--- src/rtl/channel_avg_sequencer.sv ---
// ============================================================================
// Module      : channel_avg_sequencer
// Description : Accumulates per-channel R/G/B sums and a pixel count over one
//               frame. It then runs three divisions in sequence on an external
//               divider, one per channel, and captures the 8.14 fixed-point
//               averages.
// Revision    : 1.0 - initial release
// ============================================================================
`default_nettype none

module channel_avg_sequencer #(
  parameter int unsigned MAX_PIX = 16384
) (
  input  logic        clk,
  input  logic        reset,
  input  logic        frame_start,
  input  logic        pix_valid,
  input  logic [7:0]  pix_r,
  input  logic [7:0]  pix_g,
  input  logic [7:0]  pix_b,
  input  logic        frame_end,
  output logic        div_start,
  output logic [21:0] intensity,
  output logic [14:0] pixel,
  output logic [1:0]  color,
  input  logic        div_complete,
  input  logic [23:0] quotient,
  output logic [21:0] avg_r,
  output logic [21:0] avg_g,
  output logic [21:0] avg_b,
  output logic        busy,
  output logic        done,
  output logic        empty,
  output logic        ovf,
  output logic        tag_err
);

  localparam logic [14:0] C_MAX_PIX = 15'(MAX_PIX);

  typedef enum logic [2:0] {
    S_IDLE  = 3'd0,
    S_ACCUM = 3'd1,
    S_ISSUE = 3'd2,
    S_WAIT  = 3'd3,
    S_DONE  = 3'd4
  } state_t;

  state_t      r_state;
  logic [21:0] r_sum_r;
  logic [21:0] r_sum_g;
  logic [21:0] r_sum_b;
  logic [14:0] r_count;
  logic [1:0]  r_ch;
  logic        r_div_start;
  logic [21:0] r_intensity;
  logic [14:0] r_pixel;
  logic [1:0]  r_color;
  logic [21:0] r_avg_r;
  logic [21:0] r_avg_g;
  logic [21:0] r_avg_b;
  logic        r_busy;
  logic        r_done;
  logic        r_empty;
  logic        r_ovf;
  logic        r_tag_err;

  logic        w_take;
  logic        w_ovf_hit;
  logic [21:0] w_sum_r_nx;
  logic [21:0] w_sum_g_nx;
  logic [21:0] w_sum_b_nx;
  logic [14:0] w_count_nx;
  logic [21:0] w_sum_sel;
  logic [1:0]  w_q_tag;
  logic [21:0] w_q_avg;

  // A pixel is accepted only while the count is below the cap; beyond that it
  // is dropped and flagged as overflow.
  assign w_take     = pix_valid && (r_count != C_MAX_PIX);
  assign w_ovf_hit  = pix_valid && (r_count == C_MAX_PIX);
  assign w_sum_r_nx = w_take ? (r_sum_r + 22'(pix_r)) : r_sum_r;
  assign w_sum_g_nx = w_take ? (r_sum_g + 22'(pix_g)) : r_sum_g;
  assign w_sum_b_nx = w_take ? (r_sum_b + 22'(pix_b)) : r_sum_b;
  assign w_count_nx = w_take ? (r_count + 15'd1) : r_count;
  assign w_q_tag    = quotient[23:22];
  assign w_q_avg    = quotient[21:0];

  // Pick the sum that belongs to the channel currently being divided
  always_comb begin
    w_sum_sel = r_sum_r;
    case (r_ch)
      2'd1:    w_sum_sel = r_sum_g;
      2'd2:    w_sum_sel = r_sum_b;
      default: w_sum_sel = r_sum_r;
    endcase
  end

  // Frame sequencer: accumulate, issue three divisions, capture results
  always_ff @(posedge clk or posedge reset) begin
    if (reset) begin
      r_state     <= S_IDLE;
      r_sum_r     <= '0;
      r_sum_g     <= '0;
      r_sum_b     <= '0;
      r_count     <= '0;
      r_ch        <= '0;
      r_div_start <= 1'b0;
      r_intensity <= '0;
      r_pixel     <= '0;
      r_color     <= '0;
      r_avg_r     <= '0;
      r_avg_g     <= '0;
      r_avg_b     <= '0;
      r_busy      <= 1'b0;
      r_done      <= 1'b0;
      r_empty     <= 1'b0;
      r_ovf       <= 1'b0;
      r_tag_err   <= 1'b0;
    end else begin
      // Pulses default low; a state below raises them for a single cycle
      r_done      <= 1'b0;
      r_div_start <= 1'b0;
      case (r_state)
        S_IDLE, S_DONE: begin
          if (frame_start) begin
            r_state   <= S_ACCUM;
            r_sum_r   <= '0;
            r_sum_g   <= '0;
            r_sum_b   <= '0;
            r_count   <= '0;
            r_ch      <= '0;
            r_empty   <= 1'b0;
            r_ovf     <= 1'b0;
            r_tag_err <= 1'b0;
            r_busy    <= 1'b1;
          end
        end
        S_ACCUM: begin
          if (frame_start) begin
            // A new frame start discards the partial frame
            r_sum_r   <= '0;
            r_sum_g   <= '0;
            r_sum_b   <= '0;
            r_count   <= '0;
            r_ch      <= '0;
            r_empty   <= 1'b0;
            r_ovf     <= 1'b0;
            r_tag_err <= 1'b0;
          end else begin
            r_sum_r <= w_sum_r_nx;
            r_sum_g <= w_sum_g_nx;
            r_sum_b <= w_sum_b_nx;
            r_count <= w_count_nx;
            if (w_ovf_hit) begin
              r_ovf <= 1'b1;
            end
            if (frame_end) begin
              if (w_count_nx == 15'd0) begin
                // Nothing to divide: report an empty frame straight away
                r_avg_r <= '0;
                r_avg_g <= '0;
                r_avg_b <= '0;
                r_empty <= 1'b1;
                r_busy  <= 1'b0;
                r_done  <= 1'b1;
                r_state <= S_DONE;
              end else begin
                r_ch    <= 2'd0;
                r_state <= S_ISSUE;
              end
            end
          end
        end
        S_ISSUE: begin
          // Operands are held here until the next issue, which keeps them
          // stable for the whole division.
          r_div_start <= 1'b1;
          r_intensity <= w_sum_sel;
          r_pixel     <= r_count;
          r_color     <= r_ch;
          r_state     <= S_WAIT;
        end
        S_WAIT: begin
          if (div_complete) begin
            case (r_ch)
              2'd0:    r_avg_r <= w_q_avg;
              2'd1:    r_avg_g <= w_q_avg;
              default: r_avg_b <= w_q_avg;
            endcase
            if (w_q_tag != r_ch) begin
              r_tag_err <= 1'b1;
            end
            if (r_ch == 2'd2) begin
              r_busy  <= 1'b0;
              r_done  <= 1'b1;
              r_state <= S_DONE;
            end else begin
              // Passing through ISSUE leaves one idle cycle before the next start
              r_ch    <= r_ch + 2'd1;
              r_state <= S_ISSUE;
            end
          end
        end
        default: begin
          r_state <= S_IDLE;
          r_busy  <= 1'b0;
        end
      endcase
    end
  end

  assign div_start = r_div_start;
  assign intensity = r_intensity;
  assign pixel     = r_pixel;
  assign color     = r_color;
  assign avg_r     = r_avg_r;
  assign avg_g     = r_avg_g;
  assign avg_b     = r_avg_b;
  assign busy      = r_busy;
  assign done      = r_done;
  assign empty     = r_empty;
  assign ovf       = r_ovf;
  assign tag_err   = r_tag_err;

endmodule

`default_nettype wire

--- config.mk ---
export PLATFORM = asap7
export DESIGN_NAME = channel_avg_sequencer
export DESIGN_NICKNAME = d
export VERILOG_FILES = /design/src/rtl/channel_avg_sequencer.sv
export SDC_FILE = /design/constraint.sdc
export NUM_CORES = 1
export LEC_CHECK = 0
export ABC_AREA = 1
export CAP_MARGIN = 20
export CORE_MARGIN = 0.75
export CORE_UTILIZATION = 58
export CORNER = WC
export DETAILED_ROUTE_END_ITERATION = 8
export DONT_BUFFER_PORTS = 1
export GPL_ROUTABILITY_DRIVEN = 0
export PLACE_DENSITY = 0.9
export RECOVER_POWER = 25
export SLEW_MARGIN = 15
export SYNTH_ARGS = -nofsm -noshare
export SYNTH_HDL_FRONTEND = slang
export SYNTH_SLANG_ARGS = --single-unit
export TNS_END_PERCENT = 100
--- constraint.sdc ---
# times in ps, capacitances in fF
create_clock -name clk -period 825 [get_ports clk]
set_input_delay 0 -clock clk [delete_from_list [all_inputs] [get_ports clk]]
set_output_delay 0 -clock clk [all_outputs]
set_load 1 [all_outputs]
==> results of run 1 <==
## layout make-up
cell class / instances / area, um2 / area share [%]
multi-input cells: 840 / 93.18 / 42.26
flip-flops and latches: 197 / 74.68 / 33.87
repair buffers: 317 / 23.69 / 10.75
inverters: 251 / 11.05 / 5.012
tie cells: 197 / 8.617 / 3.908
well taps: 132 / 3.849 / 1.746
clock buffers: 19 / 3.645 / 1.653
clock inverters: 13 / 1.779 / 0.8067
## cells by family (layout without fill, tap and decap cells)
logic type	after synthesis	count (layout)	synth area share, %
AOI/OAI and AO/OA	306	306	18.74
adders and majority gates	7	7	0.4908
buffers and inverters	349	600	10.31
other	1	197	0.02337
DFF	197	197	39.90
xor gates and xnor gates	34	34	2.921
and+or+nand+nor	493	493	27.62
## registers in the layout, summed over array words and instances, names as in the netlist
signal and count:
done 1, r_sum_r 22, div_start 1, intensity 22
color 2, tag_err 1, avg_b 22, r_sum_b 22
avg_r 22, ovf 1, r_state 3, r_sum_g 22
r_count 15, r_ch 2, empty 1, avg_g 22
pixel 15, busy 1
## worst reg2reg max path: stages (launching register included)
cell,delay [ps]
DFFASRHQNx1,123
NAND2x1,43
INVx1,22
NAND2x1,22
NOR2x1,26
AOI21x1,83
BUFx2,69
NAND2x1,27
AOI22x1,26
NAND2x1,20
NOR2x1,20
NAND2x1,20
AOI21x1,38
BUFx5,101
NAND3x1,44
BUFx2,38
NAND2x1,16
BUFx2,32
## layout by cell type (no fill, tap or decap), drive strengths merged, types with 19 or more instances in the layout
cell	synthesis	layout
AO21	72	72
NOR2	95	95
OAI21	102	102
DFFASRHQN	197	197
BUF	98	336
XNOR2	23	23
TIEHI	1	197
AOI21	31	31
AND3	67	67
AND2	50	50
INV	251	262
NAND3	78	78
NAND2	174	174
AO32	21	21
OA22	19	19
## power by group through the flow
stage | clock network, mW | registers, mW | logic, mW
after CTS | 0.169 | 0.304 | 0.722
after floorplan | 0 | 0.304 | 0.603
after global routing | 0.177 | 0.309 | 0.769
final | 0.169 | 0.306 | 0.740
after global placement | 0 | 0.307 | 0.632
after detailed placement | 0 | 0.308 | 0.646
## per-stage QoR
step | hold WS [ps] | worst slack, ps
final | 7.618 | 22.05
after detailed placement | 24.83 | 93.11
after floorplan | 15.40 | 187.6
after CTS | 0.3563 | 48.59
after global routing | 1.861 | 0.9216
after global placement | 20.96 | 100.9
## worst max path at each step
stage                     slack (ps)               endpoint                   start  cells past startpoint
after floorplan                  188   avg_r[0]$_DFFE_PP0P_  r_count[0]$_DFFE_PP0P_                     16
after global placement           101  avg_g[18]$_DFFE_PP0P_  r_count[2]$_DFFE_PP0P_                     16
after detailed placement          93   avg_g[8]$_DFFE_PP0P_  r_count[2]$_DFFE_PP0P_                     16
after CTS                         49  avg_b[16]$_DFFE_PP0P_  r_count[2]$_DFFE_PP0P_                     17
after global routing             0.9  avg_b[13]$_DFFE_PP0P_  r_count[2]$_DFFE_PP0P_                     17
final                             22  avg_b[16]$_DFFE_PP0P_  r_count[2]$_DFFE_PP0P_                     17
## routing by layer
layer	routed length [um]	vias to the layer above
M1	-	5101
M2	1281	7578
M3	2394	1261
M4	585	132
M5	130	0
M6	0	0
M7	0	-
==> results.py, run 1 <==
metrics = {
    "outcome": {
        "outcome": "finished with violations",
        "violations": "max-slew violations",
    },
    "hold_path": {
        "worstHoldEndpoint": "r_sum_r[3]$_DFFE_PP0P_",
        "min_path_type": "input port to register",
        "worst_hold_path.num_cells": 7,
        "min_from": "pix_r[2]",
    },
    "yosys": {
        "synth_most_common_cell": "INVx1",
        "synth_common_cells": "INVx1 (250), DFFASRHQNx1 (197), NAND2x1 (132)",
        "synth_cells": 1387,
        "ys_seq_area_share_pct": 39.90,
        "synth.area.top_cells": "DFFASRHQNx1 (40%), NAND3x1 (6.7%), OAI21x1 (6.4%), NAND2x1 (6.2%), INVx1 (5.8%)",
        "yosysTopAreaCellShare_pct": 39.90,
        "synth_cell_types": 37,
        "synth_largest_area_cell": "DFFASRHQNx1",
        "synth_async_sr_flop_share_pct": 100.0,
        "synth_warnings": 1,
        "ys.flop_type": "DFFASRHQNx1",
        "syn_avg_cell_area_um2": 0.1349,
        "syn_area_um2": 187.1,
        "ys_seq_elements": 197,
    },
    "floorplanning": {
        "num_io_pins": 165,
        "coreArea_um2": 319.5,
        "fp.dieH_um": 19.46,
        "initial_core_util_pct": 58.58,
        "die_w_um": 19.46,
        "die_area_um2": 378.8,
        "rows": 66,
    },
    "clock_tree": {
        "cts_root_buf": "BUFx4",
        "postCtsSetupBuffers": 0,
        "hold_buffers": 275,
        "cts_buffers": 17,
        "clk_pin_slew_ps": 29,
        "cts_tree": "done",
        "cts.path.max_buffers": 2,
        "htreeDepth": 4,
        "clock_latency_ps": 130,
        "clock_sinks": 197,
    },
    "grt": {
        "grt_pass1_wl_um": 6917,
        "use_m3_pct": 31.80,
        "grt_pass1_vias": 13240,
        "grt_max_degree": 92,
        "grtUsagem2_pct": 29.50,
        "overflow": 0,
        "m4_usage_pct": 3.995,
        "busiest_layer": "M3",
        "grt_usage_pct": 14.18,
    },
    "critical_path": {
        "rr_startpoint": "r_count[2]$_DFFE_PP0P_",
        "critPathTopFamily": "buffers and inverters",
        "endpoint_kind": "register",
        "required_ps": 922,
        "path_class": "register to register",
        "regToRegSetupSlack_ps": 22,
        "crit_path_top_delay_cell": "DFFASRHQNx1",
        "cp_max_fo": 32,
        "crit_path_frequent_cell": "NAND2x1",
        "ff2ff_path_depth": 17,
        "critPathBufInv": 5,
        "cp-start-kind": "register",
        "crit_path_max_incr_delay_ps": 123,
        "worst_r2r_endpoint": "avg_b[16]$_DFFE_PP0P_",
        "path_cells": "NAND2x1 > INVx1 > NAND2x1 > NOR2x1 > AOI21x1 > BUFx2 > NAND2x1 > AOI22x1 > NAND2x1 > NOR2x1 > NAND2x1 > AOI21x1 > BUFx5 > NAND3x1 > BUFx2 > NAND2x1 > BUFx2",
        "cp.arrival_ps": 900,
    },
    "detailed_routing": {
        "drt_iter0_drc": 408,
        "routed_wl_um": 4392,
        "vias_per_cell": 7.158,
        "first_pass_iters": 4,
        "routedWlPerCell_um": 2.234,
        "vias": 14070,
        "drcViolationCount": 0,
        "antenna_left": 0,
    },
    "timing": {
        "timing.final.hold_violations": 0,
        "fin_crit_sh_pct": 97.33,
        "setup_viol": 0,
        "drv_slew": 164,
        "worst_pin_slew_ps": 618.6,
        "tns_ps": 0,
        "finClkSkew_ps": 8.835,
        "rsz0062_at_grt": "false",
        "fin_crit_ps": 803.0,
        "fmax_mhz": 1245,
        "relSlewSlack_pct": -93.31,
    },
    "finish": {
        "final_area_um2": 220.5,
        "drive_gt1_share_pct": 29.39,
        "utilization_pct": 69.02,
        "synthToLayoutAreaGrowth_pct": 17.82,
        "antenna_cells": 0,
        "fillers": 1247,
        "final_cell_count_no_fill": 1966,
        "nNetsFinal": 1875,
    },
    "placement": {
        "post_dp_cell_area_um2": 195.1,
        "io_buffers": 0,
        "hpwl_um": 2787,
        "post-place-cells": 1659,
    },
    "power_and_ir_drop": {
        "clockPowerShare_pct": 13.9,
        "internal_power_mw": 0.6325,
        "ir_worst_vdd_uv": 3078,
        "p_comb_share_pct": 60.9,
        "sw_frac_of_total_pct": 47.78,
        "p_leak_nw": 2214,
        "pwr_density_cell_mw_per_mm2": 5513,
        "p_total_mw": 1.216,
        "p_sw_mw": 0.5809,
        "power_frac_seq_pct": 25.2,
    },
    "flow_run": {
        "drv_cap": 0,
    },
}
Power figures use the tool's default switching activity.
==> run 2: changes to the inputs <==
- HOLD_SLACK_MARGIN: unset -> 12.0
==> run 2 against run 1 <==
Compared with the run above:
- power is 0.63% higher
- setup slack worse by 0.096 ps
- clock skew is 0.44 ps higher
- via count is 1.4% higher
- die area stayed put
- flip-flop and latch count stayed put
- sequential share of layout area is 0.21 points lower
- the run still ends with max-slew violations unresolved
==> results.py, run 2 (synthesis gave the netlist of run 1 again) <==
metrics = {
    "clock_tree": {
        "cts_buffers": 17,
        "hold_buffers": 294,
        "postCtsSetupBuffers": 0,
        "htreeDepth": 4,
        "cts.path.max_buffers": 2,
        "cts_root_buf": "BUFx4",
        "cts_tree": "done",
        "clock_sinks": 197,
        "clk_pin_slew_ps": 30,
        "clock_latency_ps": 131,
    },
    "detailed_routing": {
        "drcViolationCount": 0,
        "drt_iter0_drc": 447,
        "routed_wl_um": 4469,
        "routedWlPerCell_um": 2.251,
        "antenna_left": 0,
        "vias": 14270,
        "first_pass_iters": 4,
        "vias_per_cell": 7.188,
    },
    "timing": {
        "tns_ps": 0,
        "fin_crit_ps": 803.0,
        "drv_slew": 164,
        "rsz0062_at_grt": "false",
        "finalWorstSetupSlack_ps": 21.95,
        "timing.final.hold_violations": 0,
        "finClkSkew_ps": 9.273,
        "setup_viol": 0,
        "worst_pin_slew_ps": 616.4,
        "fin_crit_sh_pct": 97.34,
        "fmax_mhz": 1245,
        "relSlewSlack_pct": -92.62,
        "hold_slack_ps": 17.16,
    },
    "outcome": {
        "outcome": "finished with violations",
        "violations": "max-slew violations",
    },
    "finish": {
        "synthToLayoutAreaGrowth_pct": 18.56,
        "antenna_cells": 0,
        "final_area_um2": 221.9,
        "drive_gt1_share_pct": 30.11,
        "fillers": 1255,
        "final_common_cell": "BUFx2",
        "final_cell_mix": "BUFx2 (325), INVx1 (246), DFFASRHQNx1 (197), TIEHIx1 (197), NAND2x1 (132)",
        "nNetsFinal": 1894,
    },
    "critical_path": {
        "endpoint_kind": "register",
        "cp.arrival_ps": 900,
        "cp_max_fo": 32,
        "crit_path_frequent_cell": "NAND2x1",
        "path_class": "register to register",
        "crit_path_max_incr_delay_ps": 123,
        "crit_path_top_delay_cell": "DFFASRHQNx1",
        "worst_r2r_endpoint": "avg_b[16]$_DFFE_PP0P_",
        "cp-endpoint": "avg_b[16]$_DFFE_PP0P_",
        "regToRegSetupSlack_ps": 22,
        "required_ps": 922,
        "ff2ff_path_depth": 17,
        "cp-start-kind": "register",
        "path_cells": "NAND2x1 > INVx1 > NAND2x1 > NOR2x1 > AOI21x1 > BUFx2 > NAND2x1 > AOI22x1 > NAND2x1 > NOR2x1 > NAND2x1 > AOI21x1 > BUFx5 > NAND3x1 > BUFx2 > NAND2x1 > BUFx2",
        "rr_startpoint": "r_count[2]$_DFFE_PP0P_",
        "cp-startpoint": "r_count[2]$_DFFE_PP0P_",
    },
    "floorplanning": {
        "rows": 66,
        "coreArea_um2": 319.5,
        "fp.dieH_um": 19.46,
        "num_io_pins": 165,
        "die_w_um": 19.46,
        "initial_core_util_pct": 58.58,
        "die_area_um2": 378.8,
    },
    "power_and_ir_drop": {
        "p_total_mw": 1.223,
        "ir_worst_vdd_uv": 3087,
        "pwr_density_cell_mw_per_mm2": 5513,
        "p_leak_nw": 2238,
    },
    "grt": {
        "grt_pass1_wl_um": 7032,
        "grt_pass1_vias": 13420,
        "overflow": 0,
        "grt_usage_pct": 14.43,
        "grt_max_degree": 92,
    },
    "placement": {
        "hpwl_um": 2787,
        "io_buffers": 0,
        "pre_cts_ws_ps": 93.11,
        "post_dp_cell_area_um2": 195.1,
    },
    "flow_run": {
        "drv_cap": 0,
    },
    "hold_path": {
        "min_path_type": "input port to register",
    },
}
run 2: cell count changes in the layout (fill, tap and decap cells not counted):
cell   before  now
BUFx2     306  325
run 2: how the worst min path moves through the flow:
stage               slack (ps)                endpoint  depth (start not counted)   startpoint
CTS                         12    avg_g[0]$_DFFE_PP0P_                          7  quotient[0]
finish                      17  r_sum_g[6]$_DFFE_PP0P_                          5     pix_g[6]
global placement            21        busy$_DFFE_PP0P_                          2  frame_start
floorplan                   15        busy$_DFFE_PP0P_                          2  frame_start
global route                13    avg_r[6]$_DFFE_PP0P_                          7  quotient[6]
detailed placement          25        busy$_DFFE_PP0P_                          2  frame_start
run 2: per-stage QoR:
| stage | utilization, % | cells |
|---|---|---|
| after floorplan | - | 1583 |
| after global placement | 60.95 | 1656 |
| after detailed placement | 61.08 | 1659 |
| after CTS | 69.52 | 1985 |
| after global routing | 69.45 | 1985 |
| final | 69.45 | 1985 |
run 2: cell type report:
class,count,area (um2),share of cell area [%]
clock buffer,19,3.645,1.643
clock inverter,13,1.779,0.8017
inverter,251,11.05,4.981
multi-input combinational,840,93.18,42.00
sequential,197,74.68,33.66
tap,132,3.849,1.735
tie,197,8.617,3.884
timing repair buffer,336,25.08,11.30
run 2: worst max-delay path, delay by kind of cell, from the launching register on:
kind / cells / cell delay, ps
buffers and inverters: 5 / 260
DFF: 1 / 123
AOI/OAI and AO/OA: 3 / 146
and+or+nand+nor: 9 / 220
run 2: metal layers:
metal	track usage (%)	routed length, um
M4	3.964	598
M3	32.50	2431
M2	29.64	1290
M6	0	0
M7	0	0
M5	3.836	149
run 2: power breakdown:
group	switching, mW	internal (mW)	leakage [nW]
logic	0.458	0.288	1750
clock network	0.0893	0.0802	99.3
registers	0.0376	0.268	390
==> run 3: changes to the inputs <==
- CORE_UTILIZATION: 58 -> 60
- PLACE_DENSITY: 0.9 -> 0.89
- clock period: 825 -> 1005 ps (I/O delays scaled with it)
==> run 3 against run 2 <==
Compared with the run above:
- the run still ends with max-slew violations unresolved
- count of clock-buffer cells in the layout decreased by 1
- hold slack improved by 0.77 ps
- register-to-register slack improved by 100 ps
- combinational power decreased by 21%
- setup slack improved by 100 ps
==> results.py, run 3 (synthesis gave the netlist of run 1 again) <==
metrics = {
    "timing": {
        "tns_ps": 0,
        "relSlewSlack_pct": -4.778,
        "finClkSkew_ps": 10.80,
        "setup_viol": 0,
        "finalWorstSetupSlack_ps": 126.9,
        "fmax_mhz": 1139,
        "drv_slew": 47,
        "timing.final.hold_violations": 0,
        "fin_crit_ps": 878.1,
        "fin_crit_sh_pct": 87.37,
        "worst_pin_slew_ps": 335.3,
        "rsz0062_at_grt": "false",
    },
    "finish": {
        "nNetsFinal": 1876,
        "synthToLayoutAreaGrowth_pct": 18.27,
        "final_common_cell": "BUFx2",
        "drive_gt1_share_pct": 29.43,
        "final_cell_count_no_fill": 1965,
        "final_area_um2": 221.3,
        "final_cell_mix": "BUFx2 (314), INVx1 (246), DFFASRHQNx1 (197), TIEHIx1 (197), NAND2x1 (132)",
        "antenna_cells": 0,
    },
    "clock_tree": {
        "cts_root_buf": "BUFx4",
        "clk_pin_slew_ps": 28,
        "htreeDepth": 4,
        "postCtsSetupBuffers": 0,
        "cts_tree": "done",
        "cts_buffers": 17,
        "clock_latency_ps": 130,
        "cts.path.max_buffers": 2,
        "clock_sinks": 197,
    },
    "critical_path": {
        "crit_path_top_delay_cell": "DFFASRHQNx1",
        "crit_path_max_incr_delay_ps": 142,
        "path_cells": "AND3x1 > NAND2x1 > OAI21x1 > BUFx2 > NAND2x1 > INVx1 > NOR2x1 > NAND2x1 > NOR2x1 > NAND2x1 > NOR2x2 > OAI21x1 > BUFx5 > OAI21x1 > NAND2x1 > BUFx2",
        "required_ps": 1103,
        "crit_path_frequent_cell": "NAND2x1",
        "cp-start-kind": "register",
        "cp_max_fo": 66,
        "path_class": "register to register",
        "cp.arrival_ps": 976,
        "endpoint_kind": "register",
    },
    "grt": {
        "grt_pass1_wl_um": 6808,
        "grt_pass1_vias": 13290,
        "grt_max_degree": 105,
        "overflow": 0,
        "grt_usage_pct": 14.54,
    },
    "detailed_routing": {
        "drcViolationCount": 0,
        "first_pass_iters": 6,
        "routed_wl_um": 4424,
        "routedWlPerCell_um": 2.251,
        "antenna_left": 0,
        "vias_per_cell": 7.276,
        "drt_iter0_drc": 403,
        "vias": 14300,
    },
    "power_and_ir_drop": {
        "p_comb_share_pct": 59.8,
        "sw_frac_of_total_pct": 48.25,
        "internal_power_mw": 0.5084,
        "clockPowerShare_pct": 14.2,
        "pwr_density_cell_mw_per_mm2": 4458,
        "power_frac_seq_pct": 26.0,
        "p_total_mw": 0.9867,
        "ir_worst_vdd_uv": 3706,
        "p_sw_mw": 0.4760,
        "p_leak_nw": 2209,
    },
    "outcome": {
        "violations": "max-slew violations",
        "outcome": "finished with violations",
    },
    "placement": {
        "io_buffers": 0,
        "post_dp_cell_area_um2": 192.7,
        "pre_cts_ws_ps": 182.9,
        "post-place-cells": 1631,
        "hpwl_um": 2689,
    },
    "floorplanning": {
        "num_io_pins": 165,
        "coreArea_um2": 309.0,
        "rows": 65,
        "die_w_um": 19.16,
        "die_area_um2": 367.1,
        "initial_core_util_pct": 60.58,
        "fp.dieH_um": 19.16,
    },
    "hold_path": {
        "min_path_type": "input port to register",
    },
    "flow_run": {
        "drv_cap": 0,
    },
}
-- run 3: cell count changes in the layout (fill, tap and decap cells not counted), sizes merged --
cell,delta
INV,-4
BUF,-19
CKINVDC,+5
-- run 3: metrics by stage --
| stage | hold slack (ps) | util [%] |
|---|---|---|
| after global routing | 13.35 | 71.64 |
| after floorplan | 15.40 | - |
| final | 17.93 | 71.64 |
| after global placement | 19.79 | 62.39 |
| after CTS | 13.54 | 71.56 |
| after detailed placement | 22.35 | 62.39 |
-- run 3: critical path: cells and delay by family, from the launching register on --
family / cells / cell delay [ps]
flip-flops: 1 / 142
buffers and inverters: 4 / 255
AO/OA/AOI/OAI: 3 / 124
AND/OR/NAND/NOR: 9 / 275
-- run 3: cell type report --
class / instances / area, um2
Tie cell: 197 / 8.617
Inverter: 251 / 11.05
Tap cell: 130 / 3.791
Clock buffer: 18 / 3.441
Multi-Input combinational cell: 840 / 93.18
Sequential cell: 197 / 74.68
Timing Repair Buffer: 318 / 23.58
Fill cell: 1250 / 87.61
Clock inverter: 14 / 3.003
-- run 3: what timing repair did --
item / 4_1_cts / 5_1_grt
endpoints found under the setup margin: 0 / 0
endpoints found under the hold margin: 194 / 1
hold buffers: 299 / 1
-- run 3: path summary, 6_finish.rpt --
kind,from,end,slack (ps),cells past startpoint
hold reg to reg,intensity[1]$_DFFE_PP0P_,intensity[1]$_DFFE_PP0P_,83,1
setup reg to reg,r_count[12]$_DFFE_PP0P_,avg_r[18]$_DFFE_PP0P_,127,16
setup / recovery,r_count[12]$_DFFE_PP0P_,avg_r[18]$_DFFE_PP0P_,127,16
max in group asynchronous,reset,r_count[7]$_DFFE_PP0P_,555,9
min in group asynchronous,reset,r_sum_r[5]$_DFFE_PP0P_,67,6
hold / removal,pix_r[5],r_sum_r[7]$_DFFE_PP0P_,18,7
-- run 3: power by group through the flow --
stage               logic (mW)  clock network [mW]  registers, mW
floorplan                0.495                   0          0.250
CTS                      0.575               0.139          0.254
detailed placement       0.508                   0          0.257
global placement         0.501                   0          0.256
finish                   0.590               0.140          0.257
global route             0.613               0.147          0.259
-- run 3: metal layers --
| metal | vias up | track usage (%) | wire length [um] |
|---|---|---|---|
| M1 | 5104 | - | - |
| M2 | 7690 | 29.84 | 1256 |
| M3 | 1338 | 33.27 | 2412 |
| M4 | 166 | 3.868 | 624 |
| M5 | 0 | 3.465 | 130 |
| M6 | 0 | 0 | 0 |
| M7 | - | 0 | 0 |
